<file path="src/rtl/fifo_wptr_full.sv">
// Write-domain side of an async FIFO: gates producer writes, drives the memory write port,
// exports a Gray write pointer and derives full / almost-full / level from the synced read pointer.
module fifo_wptr_full #(
  parameter int ADDRSIZE     = 4,
  parameter int SYNC_STAGES  = 2,
  parameter int AFULL_MARGIN = 2
) (
  input  logic                wclk_i,
  input  logic                wrst_n_i,
  input  logic                winc_i,
  input  logic [ADDRSIZE:0]   rptr_gray_i,
  output logic                wen_o,
  output logic [ADDRSIZE-1:0] wr_addr_o,
  output logic                fifo_full_o,
  output logic                fifo_afull_o,
  output logic [ADDRSIZE:0]   wptr_gray_o,
  output logic [ADDRSIZE:0]   wr_level_o,
  output logic                overflow_o
);

  localparam int DEPTH = 1 << ADDRSIZE;
  // Level threshold form of "free slots <= AFULL_MARGIN"; level never exceeds DEPTH in use.
  localparam logic [ADDRSIZE:0] AFULL_LEVEL = (ADDRSIZE+1)'(DEPTH - AFULL_MARGIN);

  logic [ADDRSIZE:0] wbin_q,  wbin_d;
  logic [ADDRSIZE:0] wgray_q, wgray_d;
  logic [ADDRSIZE:0] level_q, level_d;
  logic              full_q,  full_d;
  logic              afull_q, afull_d;
  logic              ovf_q,   ovf_d;
  logic [ADDRSIZE:0] sync_q [SYNC_STAGES];
  logic [ADDRSIZE:0] sync_d [SYNC_STAGES];
  logic [ADDRSIZE:0] rgray_s;
  logic [ADDRSIZE:0] rbin_s;
  logic              wen;

  always_comb begin
    wen     = winc_i & ~full_q;
    wbin_d  = wbin_q + {{ADDRSIZE{1'b0}}, wen};
    wgray_d = wbin_d ^ (wbin_d >> 1);

    sync_d[0] = rptr_gray_i;
    for (int unsigned i = 1; i < SYNC_STAGES; i++) begin
      sync_d[i] = sync_q[i-1];
    end
    rgray_s = sync_q[SYNC_STAGES-1];

    rbin_s           = '0;
    rbin_s[ADDRSIZE] = rgray_s[ADDRSIZE];
    for (int unsigned i = ADDRSIZE; i > 0; i--) begin
      rbin_s[i-1] = rbin_s[i] ^ rgray_s[i-1];
    end

    // Full when next write pointer is exactly one lap ahead of the synced read pointer.
    full_d  = (wgray_d == {~rgray_s[ADDRSIZE:ADDRSIZE-1], rgray_s[ADDRSIZE-2:0]});
    level_d = wbin_d - rbin_s;
    afull_d = (level_d >= AFULL_LEVEL);
    ovf_d   = ovf_q | (winc_i & full_q);
  end

  always_ff @(posedge wclk_i or negedge wrst_n_i) begin
    if (!wrst_n_i) begin
      wbin_q  <= '0;
      wgray_q <= '0;
      level_q <= '0;
      full_q  <= 1'b0;
      afull_q <= 1'b0;
      ovf_q   <= 1'b0;
      for (int unsigned i = 0; i < SYNC_STAGES; i++) begin
        sync_q[i] <= '0;
      end
    end else begin
      wbin_q  <= wbin_d;
      wgray_q <= wgray_d;
      level_q <= level_d;
      full_q  <= full_d;
      afull_q <= afull_d;
      ovf_q   <= ovf_d;
      for (int unsigned i = 0; i < SYNC_STAGES; i++) begin
        sync_q[i] <= sync_d[i];
      end
    end
  end

  assign wen_o        = wen;
  assign wr_addr_o    = wbin_q[ADDRSIZE-1:0];
  assign fifo_full_o  = full_q;
  assign fifo_afull_o = afull_q;
  assign wptr_gray_o  = wgray_q;
  assign wr_level_o   = level_q;
  assign overflow_o   = ovf_q;

endmodule

</file>
<file path="config.mk">
export PLATFORM = ihp-sg13g2
export DESIGN_NAME = fifo_wptr_full
export DESIGN_NICKNAME = d
export VERILOG_FILES = /design/src/rtl/fifo_wptr_full.sv
export SDC_FILE = /design/constraint.sdc
export NUM_CORES = 1
export LEC_CHECK = 0
export BUFFER_PORTS_ARGS = -buffer_cell sg13g2_buf_4
export CORE_MARGIN = 25
export CORE_UTILIZATION = 56
export CTS_CLUSTER_DIAMETER = 60
export DETAILED_ROUTE_END_ITERATION = 8
export GPL_TIMING_DRIVEN = 0
export PLACE_DENSITY = 0.85
export SLEW_MARGIN = 25
export SYNTH_ARGS = -nofsm -noshare
export SYNTH_HDL_FRONTEND = slang
export SYNTH_SLANG_ARGS = --single-unit
</file>
<file path="constraint.sdc">
create_clock -name wclk_i -period 2.5 [get_ports wclk_i]
set_clock_uncertainty 0.2 [all_clocks]
set_input_delay 0.5 -clock wclk_i [delete_from_list [all_inputs] [get_ports wclk_i]]
set_output_delay 0.5 -clock wclk_i [all_outputs]
set_load 0.005 [all_outputs]
</file>
==> run metrics, run 1 <==
Std-Cell Core Area 4768 um2; number of max-cap violations 0; largest stage delay on the critical path 0.31 ns; number of max-fanout violations in the final report 0; largest net degree at the start of global routing 9; WL/cell 23.50 um; CTS Sinks 27; die height 120.5 um; commonest non-fill, non-tap cell in the layout buf_4; Worst setup EP type flip-flop; n_diodes 0; leak pwr 0.1170 uW; worst-case clock buffer depth 2; vias in the first global route 1254; RSZ-0062 raised after global routing false; initial antenna violation count 0; Via density 6.426; most frequent CP cell xnor2_1; Worst Hold Class reg2reg; Slew headroom 83.90%; maximum VDD drop 6278 uV; Max Clk Rate 443.3 MHz; GPL Wtd Cong 0.5122; share of cells above drive strength 1 17.22%; CP startpoint kind flip-flop; outcome finished, violations left; drt initial violations 174; sw frac 30.65%; clock network fraction of total power 8.8%; dpl hpwl 3954 um; Tcrit/Tclk final 90.24%; setup_tns 0 ns; Metal3 WL 2222 um; Crit-path slowest cell xnor2_1; Finished Cell Area 3308 um2; fin util 69.37%; cts bufs inserted 5; Post-Route WL 4911 um; commonest cells after routing, fill and taps aside buf_4, dfrbpq_1, xnor2_1, o21ai_1; Residual DRC 0; Switch Pwr 563.6 uW; CTS tree done; CP arrival 2.13 ns; Root Buffer buf_4; Sequential Power Share 46.2%; Initial Util 58.41%; # setup viols final 0; global-route wire length before repair 7956 um; Hold Vio Cnt, Final 3; P&R area growth vs syn 18.76%; Clock transition at path regs 0.04 ns; nets 218; io pins 26; Req. time, crit path 2.37 ns; H-tree depth 2; crit path max fanout 8; Pre-antenna DRT Iters 4; die width 120.5 um; Avg Cell Area, Syn 16.68 um2; ANT nets after route 0; Comb pwr share 45.0%; Ys Warns 1; # rows 18; Metal2 wire length 2338 um; grt ovf 0; total track usage 4.995%; Port Buf Inserts 25; Worst-Skew Late Latency 0.20 ns; Mapped Cells 167; hold_buf cts 0; violated checks hold timing; pwr/cell area 555.9 nW/um2; n_taps 0; Crit Path Class reg2reg; Post-Syn Nets 175; Pint 1275 uW; Die ar. 14530 um2; Via Count 1343; Yosys reg bits 27; total power 1839 uW; distinct cell type count of the synthesized netlist 29; worst slew pin tran 0.4038 ns; crit-path cells buf_16 > buf_1 > xnor2_1 > xnor2_1 > xnor2_1 > mux2_1 > a221oi_1 > buf_2 > nand4_1 > nand4_1 > a21oi_1; count of pins over their slew limit 0; Fin Hold WS -0.0008752 ns; mapped cell area 2785 um2; min Tclk post-route 2.256 ns; Crit path max-delay family XOR/XNOR gates; Post-DP Area 3221 um2; Metal4 WL 350 um; share of the yosys chip area belonging to registers 47.49%; Buf/Inv on CP 3
[logic make-up after synthesis]
family | after synthesis | synth area share, %
muxes | 3 | 2.020
buffers and inverters | 14 | 4.626
DFF | 27 | 47.49
and+or+nand+nor | 65 | 21.04
xor gates and xnor gates | 26 | 13.55
AOI/OAI and AO/OA | 32 | 11.27
[registers in the layout, summed over array words and instances (netlist names)]
name          cells
rgray_s           5
wptr_gray_o       4
fifo_full_o       1
overflow_o        1
wbin_q            5
fifo_afull_o      1
wr_level_o        5
sync_d            5
[path summary, 6_finish.rpt]
kind	start	end	slack [ns]	cells past startpoint
worst min register to register	sync_d[3]	rgray_s[3]	-0.0009	0
worst min-delay path	sync_d[3]	rgray_s[3]	-0.0009	0
worst max register to register	rgray_s[3]	fifo_afull_o	0.24	11
max in group asynchronous	wrst_n_i	overflow_o	1.41	3
min in group asynchronous	wrst_n_i	fifo_full_o	0.58	3
worst max-delay path	rgray_s[3]	fifo_afull_o	0.24	11
[routing by layer]
metal   GRT usage (%)  up-vias  part of all wire, %
Metal1              -      682                    -
Metal2          12.97      594                   48
Metal3          7.592       67                   45
Metal4        0.06603        0                  7.1
Metal5              0        -                    0
[metrics by stage]
| step | setup WS [ns] | instances |
|---|---|---|
| 2_1_floorplan | 0.5638 | 167 |
| 3_3_place_gp | 0.2688 | 192 |
| 3_5_place_dp | 0.1603 | 202 |
| 4_1_cts | 0.1493 | 208 |
| 5_1_grt | 0.1058 | 209 |
| 6_report | 0.2440 | 209 |
[Yosys cell counts]
cell type / n / area (um2)
or2_1: 2 / 18.14
nand2b_2: 1 / 14.52
nand2_1: 14 / 101.6
inv_4: 1 / 10.89
dfrbpq_1: 27 / 1323
and3_1: 1 / 12.70
mux2_2: 1 / 19.96
o21ai_1: 18 / 163.3
nor2_2: 1 / 10.89
buf_16: 1 / 45.36
or4_1: 1 / 14.52
nand3_1: 5 / 45.36
or3_1: 2 / 25.40
inv_1: 8 / 43.55
nand4_1: 4 / 43.55
a22oi_1: 3 / 32.55
buf_1: 4 / 29.03
a221oi_1: 2 / 29.03
nor2_1: 13 / 94.35
xnor2_1: 19 / 275.8
nor2b_1: 1 / 9.072
a21oi_1: 7 / 63.50
mux2_1: 2 / 36.29
nor3_1: 8 / 72.58
and2_1: 5 / 45.36
nand3b_1: 4 / 50.80
nand2b_1: 3 / 27.22
a21o_1: 2 / 25.40
xor2_1: 7 / 101.6
[timing repair]
action                     4_1_cts  5_1_grt
setup endpoints to repair        0        1
gates resized for setup          0        0
setup buffers                    0        1
[power by group through the flow]
stage                     logic [uW]  clock network [uW]  registers (uW)
after global routing             917                 183             862
final                            828                 161             850
after detailed placement         820                   0             858
after CTS                        825                 167             851
after floorplan                  514                   0             849
after global placement           770                   0             854
[area by class of cell]
| cell class | count | area [um2] |
|---|---|---|
| fill | 207 | 1461 |
| timing repair buffer | 36 | 444.5 |
| sequential | 27 | 1323 |
| clock inverter | 1 | 5.443 |
| inverter | 9 | 54.43 |
| buffer | 5 | 74.39 |
| multi-input combinational | 126 | 1334 |
| clock buffer | 5 | 72.58 |
Note: power is estimated with default switching activity, not from simulation.
==> inputs of run 2 (changes only) <==
==> constraint.sdc (replaced) <==
create_clock -name wclk_i -period 2.5 [get_ports wclk_i]
set_clock_uncertainty 0.2 [all_clocks]
set_input_delay 0.125 -clock wclk_i [delete_from_list [all_inputs] [get_ports wclk_i]]
set_output_delay 0.125 -clock wclk_i [all_outputs]
set_load 0.005 [all_outputs]
==> run metrics, run 2 (synthesis gave the netlist of run 1 again) <==
share of cells above drive strength 1 16.74% (was 17.22%); die height 120.5 um (unchanged); min Tclk post-route 2.246 ns (was 2.256 ns); Initial Util 58.41% (unchanged); placed insts 202 (unchanged); commonest non-fill, non-tap cell in the layout buf_4 (unchanged); post-CTS sizing 0 (unchanged); n_diodes 0 (unchanged); leak pwr 0.1135 uW (was 0.1170 uW); crit path max fanout 8 (unchanged); CTS Sinks 27 (unchanged); Finished Cell Area 3406 um2 (was 3308 um2); sequential cell area 1323 um2 (unchanged); total track usage 5.031% (was 4.995%); count of pins over their slew limit 0 (unchanged); pre-CTS setup slack 0.1603 ns (unchanged); Die ar. 14530 um2 (unchanged); Comb pwr share 45.2% (was 45.0%); clock network fraction of total power 8.7% (was 8.8%); multi-input logic area 1334 um2 (unchanged); vias in the first global route 1275 (was 1254); Post-DP Area 3221 um2 (unchanged); setup_tns 0 ns (unchanged); io pins 26 (unchanged); Worst setup EP type flip-flop (unchanged); Pre-antenna DRT Iters 4 (unchanged); final instance count without filler cells 215 (was 209); Via density 6.270 (was 6.426); commonest cells after routing, fill and taps aside buf_4, dfrbpq_1, xnor2_1, o21ai_1 (unchanged); # rows 18 (unchanged); worst-case clock buffer depth 2 (unchanged); Worst-Skew Late Latency 0.19 ns (was 0.20 ns); Pint 1280 uW (was 1275 uW); Req. time, crit path 2.37 ns (about the same); dpl hpwl 3954 um (unchanged); CTS tree done (unchanged); Tcrit/Tclk final 89.84% (was 90.24%); Root Buffer buf_4 (unchanged); cts bufs inserted 5 (unchanged); die width 120.5 um (unchanged); worst slew pin tran 0.3953 ns (was 0.4038 ns); grt ovf 0 (unchanged); H-tree depth 2 (unchanged); Switch Pwr 562.6 uW (was 563.6 uW); Post-Route WL 4940 um (was 4911 um); Std-Cell Core Area 4768 um2 (unchanged); CP startpoint kind flip-flop (unchanged); FILL cells 198 (was 207); Residual DRC 0 (unchanged); nets 224 (was 218); Hold Vio Cnt, Final 3 (unchanged); CP arrival 2.12 ns (was 2.13 ns); maximum VDD drop 7349 uV (was 6278 uV); Metal4 WL 343 um (was 350 um); RSZ-0062 raised after global routing false (unchanged); Fin Hold WS -0.0008832 ns (was -0.0008752 ns); P&R area growth vs syn 22.28% (was 18.76%); GPL Wtd Cong 0.5122 (unchanged); # setup viols final 0 (unchanged); drt initial violations 169 (was 174); n_taps 0 (unchanged); Crit Path Class reg2reg (unchanged); Sequential Power Share 46.1% (was 46.2%); global-route wire length before repair 8056 um (was 7956 um); Metal3 WL 2212 um (was 2222 um); WL/cell 22.98 um (was 23.50 um); Port Buf Inserts 25 (unchanged); outcome finished, violations left (unchanged); violated checks hold timing (unchanged); Worst Setup Slack, final 0.2540 ns (was 0.2440 ns); Worst Hold Class reg2reg (unchanged); Clock transition at path regs 0.04 ns (about the same); number of max-cap violations 0 (unchanged); number of max-fanout violations in the final report 0 (unchanged); pwr/cell area 541.1 nW/um2 (was 555.9 nW/um2); sw frac 30.53% (was 30.65%); largest net degree at the start of global routing 9 (unchanged); Slew headroom 84.23% (was 83.90%); r2r setup slk 0.25 ns (was 0.24 ns); initial antenna violation count 0 (unchanged); Metal2 wire length 2384 um (was 2338 um); ANT nets after route 0 (unchanged); fin util 71.42% (was 69.37%); Via Count 1348 (was 1343); Max Clk Rate 445.2 MHz (was 443.3 MHz)
-- run 2: cell type report --
| class | instances | share of cell area [%] |
|---|---|---|
| Clock inverter | 1 | 0.1598 |
| Inverter | 9 | 1.598 |
| Multi-Input combinational cell | 126 | 39.16 |
| Clock buffer | 5 | 2.131 |
| Sequential cell | 27 | 38.84 |
| Timing Repair Buffer | 42 | 15.93 |
| Buffer | 5 | 2.184 |
-- run 2: path summary, 6_finish.rpt --
check	to	depth (start not counted)	startpoint
setup / recovery	fifo_afull_o	11	rgray_s[3]
hold / removal	rgray_s[3]	0	sync_d[3]
setup reg to reg	fifo_afull_o	11	rgray_s[3]
hold reg to reg	rgray_s[3]	0	sync_d[3]
max in group asynchronous	overflow_o	3	wrst_n_i
min in group asynchronous	wbin_q[3]	3	wrst_n_i
-- run 2: critical path, cell delays in order (launching register included) --
cell,delay (ns)
dfrbpq_1,0.22
buf_16,0.09
buf_1,0.17
xnor2_1,0.23
xnor2_1,0.30
xnor2_1,0.17
mux2_1,0.20
a221oi_1,0.15
buf_2,0.14
nand4_1,0.12
nand4_1,0.08
a21oi_1,0.07
-- run 2: timing repair --
action / CTS / global route
setup buffers: 0 / 1
setup endpoints to repair: 0 / 1
hold buffers: 6 / 0
hold endpoints to repair: 6 / 0
-- run 2: power by group through the flow --
stage	registers, uW	logic [uW]	clock network (uW)
2_1_floorplan	849	514	0
3_3_place_gp	854	770	0
3_5_place_dp	858	820	0
4_1_cts	851	831	167
5_1_grt	862	924	183
6_report	850	833	160
-- run 2: layer usage --
| layer | vias to the layer above | global-route usage (%) | part of all wire, % |
|---|---|---|---|
| Metal1 | 693 | - | - |
| Metal5 | - | 0 | 0 |
| Metal3 | 63 | 7.592 | 45 |
| Metal2 | 592 | 13.14 | 48 |
| Metal4 | 0 | 0.06603 | 6.9 |
-- run 2: through the flow --
stage                     total power, uW  hold WS [ns]
after floorplan                      1363      -0.04277
after global placement               1624      -0.01518
after detailed placement             1678      -0.01060
after CTS                            1849     0.0008485
after global routing                 1969      0.005209
final                                1843    -0.0008832
